File: src/rtl/arb_pkg.sv
// rtl/arb_pkg.sv - shared constants for the memory port arbiter
package arb_pkg;

    localparam int NUM_REQ = 4;
    localparam int SEL_W   = 2;

    localparam logic [0:0] ST_IDLE = 1'b0;
    localparam logic [0:0] ST_OWN  = 1'b1;

    localparam logic [SEL_W-1:0] REQ_FETCH = 2'd0;
    localparam logic [SEL_W-1:0] REQ_LDST  = 2'd1;
    localparam logic [SEL_W-1:0] REQ_DMA   = 2'd2;
    localparam logic [SEL_W-1:0] REQ_DEBUG = 2'd3;

endpackage

File: src/rtl/mem_port_arbiter_rr_pick.sv
// rtl/mem_port_arbiter_rr_pick.sv - rotate-priority encoder starting at ptr
module rr_pick
    import arb_pkg::*;
(
    input  logic [NUM_REQ-1:0] req,
    input  logic [SEL_W-1:0]   ptr,
    output logic               valid,
    output logic [SEL_W-1:0]   idx
);

    logic [SEL_W-1:0] cand;

    // Scan from the farthest offset back to ptr so the nearest set bit wins
    always_comb begin
        valid = |req;
        idx   = '0;
        cand  = '0;
        for (int i = NUM_REQ - 1; i >= 0; i--) begin
            cand = ptr + SEL_W'(i);
            if (req[cand]) begin
                idx = cand;
            end
        end
    end

endmodule

File: src/rtl/mem_port_arbiter.sv
// rtl/mem_port_arbiter.sv - round-robin owner arbiter for a shared memory port
module mem_port_arbiter
    import arb_pkg::*;
#(
    parameter int TIMEOUT = 255,
    parameter int TMO_W   = 8
) (
    input  logic               clk,
    input  logic               rst_n,
    input  logic [NUM_REQ-1:0] req,
    input  logic               port_done,
    output logic [NUM_REQ-1:0] grant,
    output logic [SEL_W-1:0]   mux_sel,
    output logic               busy,
    output logic               timeout_err
);

    localparam logic [TMO_W-1:0] WD_LAST = TMO_W'(TIMEOUT - 1);

    logic [0:0]       state;
    logic [SEL_W-1:0] rr_ptr;
    logic [TMO_W-1:0] wd_cnt;
    logic             pick_valid;
    logic [SEL_W-1:0] pick_idx;
    logic             owner_req;
    logic             release_now;

    rr_pick u_rr_pick (
        .req   (req),
        .ptr   (rr_ptr),
        .valid (pick_valid),
        .idx   (pick_idx)
    );

    // Release evaluation for the current owner; done outranks withdraw outranks watchdog
    always_comb begin
        owner_req   = req[mux_sel];
        release_now = port_done || !owner_req || (wd_cnt == WD_LAST);
    end

    // Ownership FSM with round-robin pointer and watchdog
    always_ff @(posedge clk) begin
        if (!rst_n) begin
            state       <= ST_IDLE;
            grant       <= '0;
            mux_sel     <= '0;
            busy        <= 1'b0;
            timeout_err <= 1'b0;
            rr_ptr      <= '0;
            wd_cnt      <= '0;
        end else begin
            case (state)
                ST_IDLE: begin
                    timeout_err <= 1'b0;
                    if (pick_valid) begin
                        grant   <= NUM_REQ'(1) << pick_idx;
                        mux_sel <= pick_idx;
                        busy    <= 1'b1;
                        wd_cnt  <= '0;
                        state   <= ST_OWN;
                    end
                end
                default: begin
                    if (release_now) begin
                        grant       <= '0;
                        busy        <= 1'b0;
                        rr_ptr      <= mux_sel + 1'b1;
                        state       <= ST_IDLE;
                        // Only a pure watchdog expiry reports an error
                        timeout_err <= !port_done && owner_req;
                    end else begin
                        wd_cnt      <= wd_cnt + 1'b1;
                        timeout_err <= 1'b0;
                    end
                end
            endcase
        end
    end

endmodule

File: config.mk
export PLATFORM = asap7
export DESIGN_NAME = mem_port_arbiter
export DESIGN_NICKNAME = d
export VERILOG_FILES = /design/src/rtl/arb_pkg.sv /design/src/rtl/mem_port_arbiter_rr_pick.sv /design/src/rtl/mem_port_arbiter.sv
export SDC_FILE = /design/constraint.sdc
export NUM_CORES = 1
export LEC_CHECK = 0
export BUFFER_PORTS_ARGS = -buffer_cell BUFx2_ASAP7_75t_R
export CAP_MARGIN = 20
export CORE_ASPECT_RATIO = 1.1
export CORE_MARGIN = 1
export CORE_UTILIZATION = 57
export CORNER = BC
export CTS_CLUSTER_SIZE = 16
export DETAILED_ROUTE_END_ITERATION = 12
export GPL_ROUTABILITY_DRIVEN = 0
export GPL_TIMING_DRIVEN = 0
export PLACE_DENSITY_LB_ADDON = 0.3
export SYNTH_ARGS = -nofsm -noshare
export SYNTH_HDL_FRONTEND = slang
export SYNTH_SLANG_ARGS = --single-unit
export TNS_END_PERCENT = 20
File: constraint.sdc
# times in ps, capacitances in fF
create_clock -name clk -period 228 [get_ports clk]
set_clock_uncertainty 20 [all_clocks]
set_input_delay 34.2 -clock clk [delete_from_list [all_inputs] [get_ports clk]]
set_output_delay 34.2 -clock clk [all_outputs]
set_load 1 [all_outputs]
File: asap7_excerpts/config.mk
# Excerpt of asap7/config.mk
# The design's config.mk overrides what is set with ?=.
export DONT_USE_CELLS          = *x1p*_ASAP7* *xp*_ASAP7*
export DONT_USE_CELLS          += SDF* ICG*
export IO_PLACER_H             ?= M4
export IO_PLACER_V             ?= M5
export PLACE_DENSITY ?= 0.60
export MIN_ROUTING_LAYER       ?= M2
export MIN_CLK_ROUTING_LAYER   ?= M4
export MAX_ROUTING_LAYER       ?= M7
File: asap7_excerpts/tech.lef
# Excerpt of asap7/lef/asap7_tech_1x_201209.lef
LAYER M1
  TYPE ROUTING ;
  DIRECTION VERTICAL ;
  PITCH 0.036 ;
  WIDTH 0.018 ;
END M1
LAYER M2
  TYPE ROUTING ;
  DIRECTION HORIZONTAL ;
  WIDTH 0.018 ;
  PITCH 0.045 0.036 ;
END M2
LAYER M3
  TYPE ROUTING ;
  DIRECTION VERTICAL ;
  PITCH 0.036 ;
  WIDTH 0.018 ;
END M3
LAYER M4
  TYPE ROUTING ;
  DIRECTION HORIZONTAL ;
  PITCH 0.048 ;
  WIDTH 0.024 ;
END M4
LAYER M5
  TYPE ROUTING ;
  DIRECTION VERTICAL ;
  PITCH 0.048 ;
  WIDTH 0.024 ;
END M5
LAYER M6
  TYPE ROUTING ;
  DIRECTION HORIZONTAL ;
  PITCH 0.064 ;
  WIDTH 0.032 ;
END M6
LAYER M7
  TYPE ROUTING ;
  DIRECTION VERTICAL ;
  PITCH 0.064 ;
  WIDTH 0.032 ;
  TYPE ROUTING ;
  DIRECTION VERTICAL ;
END M7
# Excerpt of asap7/lef/asap7sc7p5t_28_R_1x_220121a.lef
SITE asap7sc7p5t
  CLASS CORE ;
  SIZE 0.054 BY 0.270 ;
END asap7sc7p5t
File: asap7_excerpts/setRC.tcl
# Excerpt of asap7/setRC.tcl
# Resistance in kohm and capacitance in fF, per um of wire. Final timing uses extracted values instead.
set_layer_rc -layer M2 -resistance 4.62311E-02 -capacitance 1.84542E-01
set_layer_rc -layer M3 -resistance 3.63251E-02 -capacitance 1.53955E-01
set_layer_rc -layer M4 -resistance 2.03083E-02 -capacitance 1.89434E-01
set_layer_rc -layer M5 -resistance 1.93005E-02 -capacitance 1.71593E-01
set_layer_rc -layer M6 -resistance 1.18619E-02 -capacitance 1.76146E-01
set_layer_rc -layer M7 -resistance 1.25311E-02 -capacitance 1.47030E-01
set_wire_rc -signal -resistance 3.23151E-02 -capacitance 1.73323E-01
set_wire_rc -clock -resistance 5.13971E-02 -capacitance 1.44549E-01
File: asap7_excerpts/cells.lib
/* Parts of the Liberty data used for synthesis and timing (excerpt, values as in the source). It
   holds, for a selection of cell families, the type with the most total area after synthesis of the
   first run. It also covers part of the worst setup path after layout of the first run. Delay
   tables are given for some arcs of that path, cut to the rows and columns near its slews and
   loads. Where several tables fit an arc's edges, the slowest sets its delay; tables that set no
   delay on this path are left out. Units and nominal conditions, the same in each file, are given
   once. Other cells, attributes and tables are omitted. */
/* asap7/lib/NLDM/asap7sc7p5t_AO_RVT_FF_nldm_211120.lib.gz */
library (asap7sc7p5t_AO_RVT_FF_nldm_211120) {
  delay_model : table_lookup;
  capacitive_load_unit (1,ff);
  leakage_power_unit : "1pW";
  time_unit : "1ps";
  voltage_unit : "1V";
  nom_temperature : 0;
  nom_voltage : 0.77;
  operating_conditions (PVT_0P77V_0C) {
    process : 1;
    temperature : 0;
    voltage : 0.77;
  }
  lu_table_template (delay_template_7x7_x1) {
    variable_1 : input_net_transition;
    variable_2 : total_output_net_capacitance;
  }
  cell (AO22x2_ASAP7_75t_R) {
    area : 0.1458;
    pin (Y) {
      direction : output;
      function : "(A1 * A2) + (B1 * B2)";
      timing () {
        related_pin : "B2";
        timing_sense : positive_unate;
        timing_type : combinational;
        when : "(!A1 * A2 * B1)";
        cell_fall (delay_template_7x7_x1) {
          index_1 ("10, 20");
          index_2 ("1.44, 2.88");
          values ( \
            "19.6707, 22.0174", \
            "22.593, 25.0841" \
          );
        }
      }
    }
    pin (A1) {
      direction : input;
      capacitance : 0.572704;
    }
    pin (A2) {
      direction : input;
      capacitance : 0.622443;
    }
    pin (B1) {
      direction : input;
      capacitance : 0.609381;
    }
    pin (B2) {
      direction : input;
      capacitance : 0.648766;
    }
  }
  cell (AO33x2_ASAP7_75t_R) {
    area : 0.1458;
    pin (Y) {
      direction : output;
      function : "(A1 * A2 * A3) + (B1 * B2 * B3)";
      timing () {
        related_pin : "A3";
        timing_sense : positive_unate;
        timing_type : combinational;
        when : "(A1 * A2 * B1 * B2 * !B3)";
        cell_fall (delay_template_7x7_x1) {
          index_1 ("5, 10, 20");
          index_2 ("1.44, 2.88, 5.76");
          values ( \
            "30.5098, 33.546, 38.3311", \
            "31.7493, 34.7882, 39.6333", \
            "34.1446, 37.1854, 41.9887" \
          );
        }
      }
    }
    pin (A1) {
      direction : input;
      capacitance : 0.545852;
    }
    pin (A2) {
      direction : input;
      capacitance : 0.48147;
    }
    pin (A3) {
      direction : input;
      capacitance : 0.514887;
    }
    pin (B1) {
      direction : input;
      capacitance : 0.579361;
    }
    pin (B2) {
      direction : input;
      capacitance : 0.521092;
    }
    pin (B3) {
      direction : input;
      capacitance : 0.542474;
    }
  }
}
/* asap7/lib/NLDM/asap7sc7p5t_INVBUF_RVT_FF_nldm_220122.lib.gz */
library (asap7sc7p5t_INVBUF_RVT_FF_nldm_211120) {
  lu_table_template (delay_template_7x7_x1) {
    variable_1 : input_net_transition;
    variable_2 : total_output_net_capacitance;
  }
  cell (BUFx6f_ASAP7_75t_R) {
    area : 0.1458;
    pin (Y) {
      direction : output;
      function : "A";
      timing () {
        related_pin : "A";
        timing_sense : positive_unate;
        timing_type : combinational;
        cell_fall (delay_template_7x7_x1) {
          index_1 ("10, 20");
          index_2 ("2.88, 5.76, 11.52");
          values ( \
            "13.3651, 14.9841, 17.745", \
            "16.4406, 18.0847, 20.795" \
          );
        }
      }
    }
    pin (A) {
      direction : input;
      capacitance : 1.33316;
    }
  }
  cell (INVx1_ASAP7_75t_R) {
    area : 0.04374;
    leakage_power () {
      value : 32.6162;
    }
    pin (Y) {
      direction : output;
      function : "!A";
    }
    pin (A) {
      direction : input;
      capacitance : 0.683716;
    }
  }
}
/* asap7/lib/NLDM/asap7sc7p5t_OA_RVT_FF_nldm_211120.lib.gz */
library (asap7sc7p5t_OA_RVT_FF_nldm_211120) {
  cell (OA211x2_ASAP7_75t_R) {
    area : 0.11664;
    leakage_power () {
      value : 109.87;
    }
    pin (Y) {
      direction : output;
      function : "(A1 * B * C) + (A2 * B * C)";
    }
    pin (A1) {
      direction : input;
      capacitance : 0.541166;
    }
    pin (A2) {
      direction : input;
      capacitance : 0.570419;
    }
    pin (B) {
      direction : input;
      capacitance : 0.437017;
    }
    pin (C) {
      direction : input;
      capacitance : 0.447261;
    }
  }
}
/* asap7/lib/NLDM/asap7sc7p5t_SIMPLE_RVT_FF_nldm_211120.lib.gz */
library (asap7sc7p5t_SIMPLE_RVT_FF_nldm_250407) {
  lu_table_template (delay_template_7x7) {
    variable_1 : input_net_transition;
    variable_2 : total_output_net_capacitance;
  }
  cell (AND2x2_ASAP7_75t_R) {
    area : 0.08748;
    cell_leakage_power : 91.3895;
    leakage_power () {
      value : 91.3895;
    }
    pin (Y) {
      direction : output;
      function : "(A * B)";
    }
    pin (A) {
      direction : input;
      capacitance : 0.565527;
    }
    pin (B) {
      direction : input;
      capacitance : 0.577011;
    }
  }
  cell (AND2x4_ASAP7_75t_R) {
    area : 0.1458;
    pin (Y) {
      direction : output;
      function : "(A * B)";
      timing () {
        related_pin : "B";
        timing_sense : positive_unate;
        timing_type : combinational;
        cell_fall (delay_template_7x7) {
          index_1 ("5, 10, 20");
          index_2 ("5.76, 11.52");
          values ( \
            "15.6306, 19.4285", \
            "17.2763, 21.0805", \
            "20.4022, 24.2237" \
          );
        }
      }
    }
    pin (A) {
      direction : input;
      capacitance : 1.12829;
    }
    pin (B) {
      direction : input;
      capacitance : 1.0873;
    }
  }
  cell (OR4x1_ASAP7_75t_R) {
    area : 0.10206;
    pin (Y) {
      direction : output;
      function : "(A) + (B) + (C) + (D)";
      timing () {
        related_pin : "C";
        timing_sense : positive_unate;
        timing_type : combinational;
        cell_fall (delay_template_7x7) {
          index_1 ("20, 40, 80");
          index_2 ("0.72, 1.44");
          values ( \
            "27.6714, 30.5369", \
            "30.6466, 33.6204", \
            "35.292, 38.3431" \
          );
        }
      }
    }
    pin (A) {
      direction : input;
      capacitance : 0.65693;
    }
    pin (B) {
      direction : input;
      capacitance : 0.613645;
    }
    pin (C) {
      direction : input;
      capacitance : 0.612334;
    }
    pin (D) {
      direction : input;
      capacitance : 0.630443;
    }
  }
  cell (OR5x1_ASAP7_75t_R) {
    area : 0.11664;
    pin (Y) {
      direction : output;
      function : "(A) + (B) + (C) + (D) + (E)";
      timing () {
        related_pin : "E";
        timing_sense : positive_unate;
        timing_type : combinational;
        cell_fall (delay_template_7x7) {
          index_1 ("10, 20");
          index_2 ("0.72, 1.44");
          values ( \
            "32.3439, 35.5111", \
            "33.7983, 36.968" \
          );
        }
      }
    }
    pin (A) {
      direction : input;
      capacitance : 0.56734;
    }
    pin (B) {
      direction : input;
      capacitance : 0.522478;
    }
    pin (C) {
      direction : input;
      capacitance : 0.520474;
    }
    pin (D) {
      direction : input;
      capacitance : 0.52088;
    }
    pin (E) {
      direction : input;
      capacitance : 0.561649;
    }
  }
}
/* asap7/lib/NLDM/asap7sc7p5t_SEQ_RVT_FF_nldm_220123.lib */
library (asap7sc7p5t_SEQ_RVT_FF_nldm_220123) {
  lu_table_template (delay_template_7x7) {
    variable_1 : input_net_transition;
    variable_2 : total_output_net_capacitance;
  }
  cell (DFFHQNx1_ASAP7_75t_R) {
    area : 0.2916;
    leakage_power () {
      value : 150.698;
    }
    pin (QN) {
      direction : output;
      function : "IQN";
      timing () {
        related_pin : "CLK";
        timing_sense : non_unate;
        timing_type : rising_edge;
        cell_fall (delay_template_7x7) {
          index_1 ("20, 40, 80");
          index_2 ("1.44, 2.88, 5.76");
          values ( \
            "40.0331, 45.8049, 54.6668", \
            "43.9543, 49.7248, 58.5865", \
            "49.1282, 54.8955, 63.7651" \
          );
        }
      }
    }
    pin (CLK) {
      direction : input;
      capacitance : 0.52201;
    }
    pin (D) {
      direction : input;
      capacitance : 0.62135;
    }
    ff (IQN,IQNN) {
      clocked_on : "CLK";
      next_state : "!D";
    }
  }
}
Use of the excerpt's cells after synthesis of the first run:

Cells by type
* DFFHQNx1: number 19, area 5.540 um^2
* AND2x2: number 12, area 1.050 um^2
* OA211x2: number 9, area 1.050 um^2
* INVx1: number 23, area 1.006 um^2
* AO33x2: number 3, area 0.437 um^2
* OR4x1: number 3, area 0.306 um^2
* BUFx6f: number 2, area 0.292 um^2
* OR5x1: number 2, area 0.233 um^2
* AND2x4: number 1, area 0.146 um^2
* AO22x2: number 1, area 0.146 um^2
* other types (21): number 58, area 6.444 um^2
* all cells: number 133, area 16.650 um^2

Cell delays on the worst setup path of the routed design of the first run:

Loads are pin plus wire capacitance. Wire resistance can move a delay away from a plain table lookup.

* kind: flip-flop to flip-flop
* clock arrival at the launching flip-flop: 33.4 ps

Arcs
* DFFHQNx1: pins CLK -> QN, transitions rise -> fall, input wire delay 0.0 ps, slew at the input 24.2 ps, output load 4.05 fF, cell delay 49.9 ps
* OR4x1: pins C -> Y, transitions fall -> fall, input wire delay 0.7 ps, slew at the input 31.8 ps, output load 0.78 fF, cell delay 29.7 ps
* OR5x1: pins E -> Y, transitions fall -> fall, input wire delay 0.1 ps, slew at the input 10.4 ps, output load 1.38 fF, cell delay 35.3 ps
* BUFx6f: pins A -> Y, transitions fall -> fall, input wire delay 0.1 ps, slew at the input 15.3 ps, output load 5.54 fF, cell delay 16.3 ps
* AND2x4: pins B -> Y, transitions fall -> fall, input wire delay 0.2 ps, slew at the input 8.6 ps, output load 7.41 fF, cell delay 17.3 ps
* AO22x2: pins B2 -> Y, transitions fall -> fall, input wire delay 0.4 ps, slew at the input 13.8 ps, output load 2.69 fF, cell delay 22.8 ps
* AO33x2: pins A3 -> Y, transitions fall -> fall, input wire delay 0.1 ps, slew at the input 11.7 ps, output load 1.04 fF, cell delay 31.3 ps

* arrival: 237.6 ps
* data required time: 242.4 ps
* setup slack: 4.7 ps

==> metrics.md, run 1 <==
| Metric | Value |
|---|---|
| Run status | finished, final reports clean |
| Number of vias per cell | 6.448 |
| Final non-filler cell area | 19.38 µm² |
| Maximum number of pins on one net before global-route repair | 12 |
| Maximum resistive drop on vdd | 7.149 mV |
| Final critical-path share of the clock period | 97.92% |
| Detailed-routed wire length on M3 | 165 µm |
| Fraction of final layout cells sized beyond drive strength 1 | 41.45% |
| Share of flip-flops with an asynchronous set or reset | 0% |
| Critical path data arrival time | 238 ps |
| Required time worst endpoint | 242 ps |
| Overall track demand over capacity in global routing | 7.156% |
| HP Start | rst_n |
| Num CTS Buffers | 3 |
| Post-synthesis net count | 140 |
| Fraction of power consumed by sequential logic | between 40% and 50% |
| Cell type of the slowest stage on the worst timing path | DFFHQNx1 |
| Count of antenna-violating nets left after detailed routing | 0 |
| Yosys reg bits | 19 |
| Die width | approximately 7 µm |
| Number of max-capacitance violations reported | 0 |
| Area growth from synthesis to final layout | 16.38% |
| DRC errors left | 0 |
| Number of port buffers | 14 |
| Number of DRC markers after the initial detailed-route iteration | 26 |
| Count of H-tree levels built during CTS | 1 |
| Max-slew violation count | 0 |
| Final setup fails | 0 |
| Wire length per cell | 1.589 µm |
| Placed cell area | 18.84 µm² |
| M4 Wirelength | 18 µm |
| Largest stage delay on the critical path | 50 ps |
| Diodes inserted | 0 |
| Rel. slew slack | 87.73% |
| FILL cells | 162 |
| Number of detailed-routing iterations run before antenna repair | 3 |
| Remaining global-route overflow | 0 |
| Reg-to-Reg Start | wd_cnt[5] |
| Switching part of the total | 28.64% |
| Clock Tree Root | BUFx2 |
| Worst slew pin tran | 39.27 ps |
| Nets@finish | 160 |
| Yosys synthesis warning count | 1 |
| Post-synth top flop | DFFHQNx1 |
| Vias in the first global route | 1171 |
| Path type of the worst min-delay path | in2reg |
| Height of the die | 7.668 µm |
| Worst setup EP type | flop |
| Crit-path cells | OR4x1 -> OR5x1 -> BUFx6f -> AND2x4 -> AO22x2 -> AO33x2 |
| CTS sink cnt | 19 |
| Static leakage power | 11.68 nW |
| Top Ports | 15 |
| PostCTS Resize Cnt | 0 |
| Final worst path period need | 223.3 ps |
| Clock-pin slew on the worst setup and hold paths | 24 ps |
| Kind of start point of the critical path | flop |
| Initial standard-cell utilization of the core | 60.74% |
| Wire length on M2 | around 120 µm |
| Count of unique library cells instantiated by Yosys | 31 |
| Total die area | 54.85 µm² |
| Average cell area after synthesis | 0.1252 µm² |
| Unrepaired setup endpoints after global routing | no |
| Number of instances in the synthesized netlist | 133 |
| Critical path type | reg2reg |
| Wirelength, routed | 305 µm |
| CP max FO | 9 |
| Clk network pwr share | 28.6% |
| Comb power frac | 25.3% |
| First-pass GRT wire length | 507 µm |
| Cell row count | 20 |
| Vias after detailed routing | 1238 |
| Share of synthesized area occupied by flip-flops and latches | about 33% |
| Final-layout worst hold slack | approximately 4 ps |
| Clock tree from TritonCTS | done |
| Number of buffers between clock root and the deepest sink | 2 |
| Post-Synthesis Cell Area | 16.65 µm² |
| Clock latency on the worst-skew pair | roughly 34 ps |
| Beginning of the critical path | wd_cnt[5] |
| Power per Cell Area | 15900 mW/mm² |
| Area of the placeable core | 27.41 µm² |
| Psw | 0.08822 mW |
| Internal power | between 0.2 and 0.25 mW |
| Highest attainable clock frequency | ~4500 MHz |
| Detailed-placement wirelength estimate | between 200 and 250 µm |
| Hold Buf Count CTS | 0 |
| Final-report hold violation count | 0 |
worst max-delay path, delay by kind of cell, from the launching register on:
| family | cells | cell delay (ps) |
|---|---|---|
| and+or+nand+nor | 3 | 82 |
| AOI/OAI and AO/OA | 2 | 54 |
| DFF | 1 | 50 |
| buffers and inverters | 1 | 16 |
cells by family (layout without fill, tap and decap cells):
logic type	Yosys count	count (layout)	share of synthesized area [%]
xor+xnor	1	1	0.9632
compound gates	42	42	32.57
buf+inv	29	48	9.457
simple gates	42	42	23.73
flops	19	19	33.27
power by group through the flow:
stage                     combinational (mW)  sequential [mW]  clock [mW]
final                                 0.0779            0.142      0.0880
after global routing                  0.0813            0.143      0.0920
after CTS                             0.0779            0.142      0.0887
after detailed placement              0.0776            0.147           0
after global placement                0.0765            0.147           0
after floorplan                       0.0617            0.147           0
timing repair:
| item | CTS | global route |
|---|---|---|
| endpoints found under the hold margin | 0 | 0 |
| setup buffers | 0 | 1 |
| setup endpoints to repair | 0 | 2 |
layer usage:
| layer | track usage (%) | vias to the layer above | part of all wire (%) |
|---|---|---|---|
| M1 | - | 516 | - |
| M2 | 14.22 | 673 | 38 |
| M3 | 16.67 | 41 | 54 |
| M4 | 2.083 | 8 | 5.9 |
| M5 | 1.318 | 0 | 1.6 |
| M6 | 0 | 0 | 0 |
| M7 | 0 | - | 0 |
worst paths after layout:
kind / end / slack [ps] / cells after the start
worst max-delay path: grant[2] / 5 / 6
worst min-delay path: busy / 4 / 3
worst max register to register: grant[2] / 5 / 6
worst min register to register: busy / 22 / 1
placed cells by master (no fill, tap or decap), types with 3 or more instances in the layout:
master | netlist | final
OR4x1 | 3 | 3
NAND2x1 | 3 | 3
AO21x1 | 11 | 11
OR3x1 | 3 | 3
AND4x1 | 4 | 4
DFFHQNx1 | 19 | 19
AND2x2 | 12 | 12
OA211x2 | 9 | 9
AO33x2 | 3 | 3
NOR2x1 | 6 | 6
BUFx2 | 3 | 20
OA21x2 | 6 | 6
AND3x1 | 6 | 6
INVx1 | 23 | 23
state kept, by name, indices dropped and copies added, names as in the netlist:
name         cells
state            1
timeout_err      1
grant            4
mux_sel          2
busy             1
wd_cnt           8
rr_ptr           2
layout make-up:
| type | count | area [µm²] | share of cell area [%] |
|---|---|---|---|
| Buffer | 5 | 0.5103 | 2.634 |
| Tap cell | 40 | 1.166 | 6.020 |
| Clock buffer | 4 | 0.4520 | 2.333 |
| Sequential cell | 19 | 5.540 | 28.59 |
| Inverter | 24 | 1.064 | 5.493 |
| Timing Repair Buffer | 15 | 1.108 | 5.719 |
| Multi-Input combinational cell | 85 | 9.535 | 49.21 |
synthesized netlist by cell type (2+ instances only):
cell type,count,area (µm²)
AND5x1,2,0.2333
INVx1,23,1.006
BUFx2,3,0.2187
AND2x2,12,1.050
AO211x2,2,0.4666
AO31x2,2,0.4666
NOR2x1,6,0.5249
AND3x1,6,0.5249
DFFHQNx1,19,5.540
OR3x1,3,0.2624
OR5x1,2,0.2333
BUFx6f,2,0.2916
AO21x1,11,0.9623
AO33x2,3,0.4374
OA21x2,6,0.6124
NAND2x1,3,0.2624
OR4x1,3,0.3062
OA211x2,9,1.050
AND4x1,4,0.4082
stage by stage:
step | std cells | utilization, % | setup slack (ps) | setup TNS [ps] | power [mW]
finish | 192 | 70.69 | 4.736 | 0 | 0.3080
global route | 192 | 70.69 | 0.06889 | 0 | 0.3159
CTS | 191 | 70.37 | 4.961 | 0 | 0.3087
detailed placement | 187 | 68.72 | -0.1179 | -0.1179 | 0.2248
global placement | 187 | 68.72 | 2.717 | 0 | 0.2235
floorplan | 133 | - | 9.309 | 0 | 0.2083
No activity file was read; power rests on OpenSTA's default activity.
==> inputs of run 2 (changes only) <==
--- a/config.mk
+++ b/config.mk
@@ -11,11 +11,12 @@
 export CORE_MARGIN = 1
 export CORE_UTILIZATION = 57
 export CORNER = BC
+export CTS_BUF_LIST = BUFx8_ASAP7_75t_R BUFx16f_ASAP7_75t_R
 export CTS_CLUSTER_SIZE = 16
 export DETAILED_ROUTE_END_ITERATION = 12
 export GPL_ROUTABILITY_DRIVEN = 0
 export GPL_TIMING_DRIVEN = 0
-export PLACE_DENSITY_LB_ADDON = 0.3
+export PLACE_DENSITY = 0.8
 export SYNTH_ARGS = -nofsm -noshare
 export SYNTH_HDL_FRONTEND = slang
 export SYNTH_SLANG_ARGS = --single-unit
==> run 2 against run 1 <==
Count of clock-buffer cells in the layout fell by 1. Utilization up 0.16 points. Die area unchanged. Total power grew 5.7%. Setup slack better by 0.076 ps. Non-clock buffer count is 1 lower. Largest power group unchanged.
==> metrics.md, run 2 (synthesized netlist as in run 1, its figures left out) <==
| Metric | Value |
|---|---|
| Detailed-routed wire length on M3 | 158 µm (-4.2%) |
| CTS sink cnt | 19 (unchanged) |
| Uppermost layer routed | M5 |
| Static leakage power | 11.65 nW (-0.22%) |
| Final setup fails | 0 (unchanged) |
| Maximum number of pins on one net before global-route repair | 12 (unchanged) |
| Vias in the first global route | 1178 (+0.60%) |
| Setup TNS Final | 0 ps (unchanged) |
| Top Ports | 15 (unchanged) |
| Reg-to-Reg Start | wd_cnt[5] |
| Cell row count | 20 (unchanged) |
| Critical path data arrival time | 235 ps (-2 ps) |
| RR Endpoint | grant[3] |
| Total die area | 54.85 µm² (unchanged) |
| Final critical-path share of the clock period | 97.89% (about the same) |
| Number of DRC markers after the initial detailed-route iteration | 26 (unchanged) |
| Comb power frac | 23.8% (-1.5 points) |
| Die width | 7.153 µm (unchanged) |
| Unrepaired setup endpoints after global routing | no |
| Maximum resistive drop on vdd | 9.447 mV (+32%) |
| PostCTS Resize Cnt | 0 (unchanged) |
| Initial standard-cell utilization of the core | 60.74% (unchanged) |
| Height of the die | 7.668 µm (unchanged) |
| Run status | finished, final reports clean |
| Clock Tree Root | BUFx8 |
| Detailed-placement wirelength estimate | 227.1 µm (-4.7%) |
| Clock tree from TritonCTS | done |
| Path type of the worst min-delay path | in2reg |
| Max FFs per register | 8 (unchanged) |
| Area of the placeable core | 27.41 µm² (unchanged) |
| Clock latency on the worst-skew pair | 34 ps (about the same) |
| Remaining global-route overflow | 0 (unchanged) |
| Fraction of power consumed by sequential logic | 44.1% (-2.0 points) |
| Nets@finish | 159 (-0.63%) |
| Worst setup EP type | flop |
| Number of buffers between clock root and the deepest sink | 2 (unchanged) |
| Post-layout util | 70.85% (+0.16 points) |
| Wire length on M2 | 111 µm (-3.5%) |
| Delay-heaviest family, CP | simple AND/OR/NAND/NOR gates |
| Required time worst endpoint | 240 ps (-2 ps) |
| Clock-pin slew on the worst setup and hold paths | 12 ps (-12 ps) |
| Reg with most FFs | wd_cnt |
| Fraction of final layout cells sized beyond drive strength 1 | 41.06% (-0.39 points) |
| Beginning of the critical path | wd_cnt[5] |
| Number of vias per cell | 6.555 (+1.7%) |
| Worst Reg-to-Reg Cells | 6 (unchanged) |
| Hold Buf Count CTS | 0 (unchanged) |
| Num CTS Buffers | 3 (unchanged) |
| Final-report hold violation count | 0 (unchanged) |
| Largest stage delay on the critical path | 46 ps (-4 ps) |
| Kind of start point of the critical path | flop |
| M4 Wirelength | 21 µm (+17%) |
| First-pass GRT wire length | 500 µm (-1.4%) |
| Max-slew violation count | 0 (unchanged) |
| Count of antenna-violating nets left after detailed routing | 0 (unchanged) |
| Internal power | 0.2346 mW (+6.8%) |
| Post-CTS repair timing setup buffer count | 0 (unchanged) |
| Termination of the worst setup path | grant[3] |
| Psw | 0.09081 mW (+2.9%) |
| Crit-path cells | OR4x1 -> OR5x1 -> BUFx6f -> AND2x4 -> AO22x2 -> AO33x2 |
| Vias after detailed routing | 1252 (+1.1%) |
| Switching part of the total | 27.90% (-0.74 points) |
| Biggest registers after layout | wd_cnt x8, grant x4 |
| Count of H-tree levels built during CTS | 1 (unchanged) |
| Number of port buffers | 14 (unchanged) |
| Highest attainable clock frequency | 4481 MHz (about the same) |
| Commonest cells after routing, fill and taps aside | 23 x INVx1, 19 x DFFHQNx1, 17 x BUFx2 |
| Rel. slew slack | 87.46% (-0.26 points) |
| Diodes inserted | 0 (unchanged) |
| Worst slew pin tran | 40.11 ps (+0.8454 ps) |
| Logic depth of the worst setup path including buffers | 6 (unchanged) |
| Final-layout worst hold slack | 6.218 ps (+2.205 ps) |
| Post-Place Setup Slack | 0.9005 ps (+1.018 ps) |
| Final non-filler cell area | 19.42 µm² (+0.23%) |
| Cell type of the slowest stage on the worst timing path | DFFHQNx1 |
| Wire length per cell | 1.560 µm (-1.8%) |
| Setup slack of the most critical reg-to-reg path | 5 ps (about the same) |
| Final worst path period need | 223.2 ps (-0.07636 ps) |
| Most common cell after layout, fill and taps aside | INVx1 |
| Setup ws final | 4.813 ps (+0.07636 ps) |
| DRC errors left | 0 (unchanged) |
| Placed cell area | 18.84 µm² (unchanged) |
| Clk network pwr share | 32.1% (+3.5 points) |
| Critical path type | reg2reg |
| Area growth from synthesis to final layout | 16.64% |
| Wirelength, routed | 298 µm (-2.3%) |
| Power per Cell Area | 16760 mW/mm² (+5.4%) |
| Number of max-capacitance violations reported | 0 (unchanged) |
| Critical path buffers and inverters | 1 (unchanged) |
| Number of detailed-routing iterations run before antenna repair | 2 (-1) |
| Overall track demand over capacity in global routing | 7.088% (-0.069 points) |
| CP max FO | 9 (unchanged) |
-- run 2: changes by cell type in the layout (fill, tap and decap cells not counted) --
cell,previous run,this run
BUFx12,1,0
BUFx2,20,17
BUFx3,1,0
BUFx8,0,3
INVx2,1,2
-- run 2: power by group through the flow --
stage	Combinational (mW)	Clock, mW	Sequential, mW
after global routing	0.0811	0.110	0.144
final	0.0776	0.104	0.143
after detailed placement	0.0770	0	0.147
after floorplan	0.0617	0	0.147
after global placement	0.0765	0	0.147
after CTS	0.0775	0.105	0.144
-- run 2: worst min path at each step --
stage	from	end	slack (ps)	cells after the start
4_1_cts	rst_n	busy	7	3
5_1_grt	rst_n	busy	8	3
3_5_place_dp	busy	busy	21	1
3_3_place_gp	busy	busy	21	1
2_1_floorplan	busy	busy	19	1
6_report	rst_n	busy	6	3
-- run 2: worst min-delay path: stages --
cell,delay (ps)
BUFx2,14
INVx1,14
AOI211x1,9
-- run 2: stage by stage --
step,cells,power [mW]
after floorplan,133,0.2083
after global placement,187,0.2235
after detailed placement,187,0.2243
after CTS,191,0.3263
after global routing,191,0.3344
final,191,0.3255
-- run 2: cell type report --
class                      instances  area (µm²)
sequential                        19       5.540
timing repair buffer              14       1.021
multi-input combinational         85       9.535
inverter                          24       1.064
tap                               40       1.166
clock inverter                     1     0.05832
fill                             156       7.990
buffer                             5      0.5103
clock buffer                       3      0.5249
-- run 2: layer usage --
metal / vias to the layer above / GRT usage (%)
M7: - / 0
M6: 0 / 0
M5: 0 / 2.248
M4: 12 / 2.006
M3: 63 / 14.82
M2: 663 / 15.31
M1: 514 / -
==> inputs of run 3 (changes only) <==
--- a/config.mk
+++ b/config.mk
@@ -5,18 +5,19 @@
 export SDC_FILE = /design/constraint.sdc
 export NUM_CORES = 1
 export LEC_CHECK = 0
+export ABC_AREA = 1
 export BUFFER_PORTS_ARGS = -buffer_cell BUFx2_ASAP7_75t_R
 export CAP_MARGIN = 20
 export CORE_ASPECT_RATIO = 1.1
 export CORE_MARGIN = 1
-export CORE_UTILIZATION = 57
+export CORE_UTILIZATION = 59
 export CORNER = BC
 export CTS_BUF_LIST = BUFx8_ASAP7_75t_R BUFx16f_ASAP7_75t_R
 export CTS_CLUSTER_SIZE = 16
 export DETAILED_ROUTE_END_ITERATION = 12
 export GPL_ROUTABILITY_DRIVEN = 0
 export GPL_TIMING_DRIVEN = 0
-export PLACE_DENSITY = 0.8
+export PLACE_DENSITY = 0.81
 export SYNTH_ARGS = -nofsm -noshare
 export SYNTH_HDL_FRONTEND = slang
 export SYNTH_SLANG_ARGS = --single-unit
==> run 3 against run 2 <==
Die area up 15%. Critical endpoint is now state. Utilization up 0.74 points. Sequential share of layout area down 5.3 points. Critical path type unchanged. Non-clock buffer count up 2. Wire length up 7.0%. Largest power group is now combinational cells. Largest cell class unchanged. Area after synthesis up 26%. Register-to-register slack better by 5 ps. Clock power about the same. Synthesized cell count up 36%. Sequential power up 4%.
==> metrics.md, run 3 <==
| Metric | Value |
|---|---|
| Run status | finished, final reports clean |
| Max FFs per register | 8 (unchanged) |
| Initial standard-cell utilization of the core | 62.76% (+2.0 points) |
| Clock latency on the worst-skew pair | 34 ps (about the same) |
| Path type of the worst min-delay path | in2reg |
| Wire length per cell | 1.307 µm (-16%) |
| Critical path data arrival time | 228 ps (-8 ps) |
| Delay-heaviest family, CP | simple AND/OR/NAND/NOR gates |
| Worst Reg-to-Reg Cells | 8 (+2) |
| Maximum number of pins on one net before global-route repair | 11 (-1) |
| Area of the placeable core | 33.36 µm² (+22%) |
| Crit-path cells | AND2x2 -> OAI21x1 -> AOI21x1 -> NAND2x2 -> NOR2x2 -> BUFx12f -> AO21x2 -> AND2x4 |
| Largest stage delay on the critical path | 55 ps (+9 ps) |
| Commonest cells after routing, fill and taps aside | 28 x NAND2x1, 25 x AOI21x1, 21 x INVx1 |
| Total die area | 63.33 µm² (+15%) |
| Static leakage power | 14.78 nW (+27%) |
| Library cell occupying the most area in the post-synthesis netlist | DFFHQNx1 |
| Comb power frac | 38.8% (+15 points) |
| Number of max-capacitance violations reported | 0 (unchanged) |
| Worst slew pin tran | 50.00 ps (+9.887 ps) |
| PostCTS Resize Cnt | 0 (unchanged) |
| Average cell area after synthesis | 0.1157 µm² (-7.6%) |
| Hold Buf Count CTS | 1 (+1) |
| Number of buffers between clock root and the deepest sink | 2 (unchanged) |
| Vias after detailed routing | 1408 (+12%) |
| Diodes inserted | 0 (unchanged) |
| Required time worst endpoint | 237 ps (-3 ps) |
| Cell row count | 22 (+10%) |
| Area growth from synthesis to final layout | 14.07% |
| Yosys reg bits | 19 (unchanged) |
| Number of port buffers | 14 (unchanged) |
| DRC errors left | 0 (unchanged) |
| Post-layout util | 71.59% (+0.74 points) |
| Die width | 7.679 µm (+7.4%) |
| Overall track demand over capacity in global routing | 6.593% (-0.49 points) |
| List of most frequent post-synthesis cells | 28 x NAND2x1, 25 x AOI21x1, 20 x INVx1 |
| Detailed-placement wirelength estimate | 261.6 µm (+15%) |
| Power per Cell Area | 17200 mW/mm² (+2.6%) |
| Top Ports | 15 (unchanged) |
| Critical path buffers and inverters | 1 (unchanged) |
| Final-report hold violation count | 0 (unchanged) |
| Clock Tree Root | BUFx8 |
| Number of vias per cell | 5.770 (-12%) |
| Final setup fails | 0 (unchanged) |
| Internal power | 0.2639 mW (+12%) |
| Num CTS Buffers | 3 (unchanged) |
| M4 Track Usage GR | 1.248% (-0.76 points) |
| Fraction of power consumed by sequential logic | 36.4% (-7.7 points) |
| Clock tree from TritonCTS | done |
| Yosys synthesis warning count | 1 (unchanged) |
| Biggest registers after layout | wd_cnt x8, grant x4 |
| Count of unique library cells instantiated by Yosys | 31 (unchanged) |
| CP max FO | 10 (+1) |
| Remaining global-route overflow | 0 (unchanged) |
| Post-synthesis net count | 188 (+34%) |
| Switching part of the total | 35.73% (+7.8 points) |
| Highest attainable clock frequency | 4576 MHz (+2.1%) |
| Vias in the first global route | 1386 (+18%) |
| Height of the die | 8.247 µm (+7.6%) |
| Most common cell after layout, fill and taps aside | NAND2x1 |
| Global routing M2 resource utilization | 13.41% (-1.9 points) |
| Max-slew violation count | 0 (unchanged) |
| Count of antenna-violating nets left after detailed routing | 0 (unchanged) |
| Nets@finish | 208 (+31%) |
| Fraction of final layout cells sized beyond drive strength 1 | 29.50% (-12 points) |
| Logic depth of the worst setup path including buffers | 8 (+2) |
| Number of stages on the worst hold path | 3 (unchanged) |
| Dominant cell by count in the synthesized netlist | NAND2x1 |
| Wirelength, routed | 319 µm (+7.0%) |
| Setup TNS Final | 0 ps (unchanged) |
| Worst setup EP type | flop |
| Critical path type | reg2reg |
| Share of flip-flops with an asynchronous set or reset | 0% (unchanged) |
| Ranking of synthesized cells by area | DFFHQNx1 26%, AOI21x1 14%, NAND2x1 12% |
| Unrepaired setup endpoints after global routing | no |
| Number of DRC markers after the initial detailed-route iteration | 3 (-88%) |
| Share of synthesized area occupied by flip-flops and latches | 26.46% (-6.8 points) |
| Count of H-tree levels built during CTS | 1 (unchanged) |
| Post-synth top flop | DFFHQNx1 |
| Cell type of the slowest stage on the worst timing path | DFFHQNx1 |
| Post-CTS repair timing setup buffer count | 0 (unchanged) |
| CTS sink cnt | 19 (unchanged) |
| Post-Synthesis Cell Area | 20.94 µm² (+26%) |
| Maximum resistive drop on vdd | 10.19 mV (+7.9%) |
| Clock-pin slew on the worst setup and hold paths | 11 ps (about the same) |
| Number of instances in the synthesized netlist | 181 (+36%) |
| Clk network pwr share | 24.8% (-7.3 points) |
| M3 Use GR | 14.84% (+0.023 points) |
| Reg with most FFs | wd_cnt |
| Final worst path period need | 218.6 ps (-4.632 ps) |
| Psw | 0.1468 mW (+62%) |
| Final critical-path share of the clock period | 95.86% (-2.0 points) |
| Synth top area share | 26.46% (-6.8 points) |
| Top Usage Layer GRT | M3 |
| Kind of start point of the critical path | flop |
| Number of detailed-routing iterations run before antenna repair | 2 (unchanged) |
| Rel. slew slack | 84.37% (-3.1 points) |
| First-pass GRT wire length | 558 µm (+12%) |
==> run 3: layout make-up <==
class	instances	area [µm²]
multi-input cells	128	13.22
fillers	194	9.477
flip-flops and latches	19	5.540
inverters	28	1.400
well taps	44	1.283
repair buffers	15	1.094
plain buffers	6	0.7727
clock buffers	3	0.5249
clock inverters	1	0.04374
==> run 3: path summary, 6_finish.rpt <==
path	startpoint	end	slack (ps)
worst max-delay path	mux_sel[1]	state	9
worst min-delay path	port_done	timeout_err	0.02
worst max register to register	mux_sel[1]	state	9
worst min register to register	wd_cnt[0]	wd_cnt[0]	29
==> run 3: per-stage QoR <==
step | cells | power, mW | worst slack, ps | hold slack [ps] | instance area [µm²]
floorplan | 181 | 0.2903 | 16.48 | 12.95 | 20.94
global placement | 239 | 0.3110 | 7.712 | 27.64 | 23.24
detailed placement | 239 | 0.3131 | 7.110 | 27.79 | 23.24
CTS | 244 | 0.4140 | 8.539 | 0.06316 | 23.88
global route | 244 | 0.4237 | 2.105 | 1.123 | 23.88
finish | 244 | 0.4107 | 9.445 | 0.01656 | 23.88
==> run 3: routing by layer <==
| layer | vias up | wire, µm |
|---|---|---|
| M7 | - | 0 |
| M6 | 0 | 0 |
| M5 | 0 | 11 |
| M4 | 13 | 14 |
| M3 | 44 | 173 |
| M2 | 738 | 120 |
| M1 | 613 | - |
==> run 3: power by group through the flow <==
stage          clock network [mW]  logic, mW  registers [mW]
3_5_place_dp                    0      0.160           0.153
6_report                    0.102      0.159           0.149
2_1_floorplan                   0      0.138           0.153
5_1_grt                     0.106      0.167           0.150
3_3_place_gp                    0      0.158           0.153
4_1_cts                     0.104      0.161           0.150
==> run 3: kinds of logic (layout without fill, tap and decap cells) <==
family                 Yosys count  after routing  synth area share (%)
buffers and inverters           34             53                 10.38
flip-flops                      19             19                 26.46
XOR/XNOR                         3              3                 2.437
AO/OA/AOI/OAI                   51             51                 26.95
AND/OR/NAND/NOR                 74             74                 33.77
==> run 3: worst min-delay path: stages <==
cell     delay [ps]
BUFx2            10
AOI21x1           7
AND3x1           13
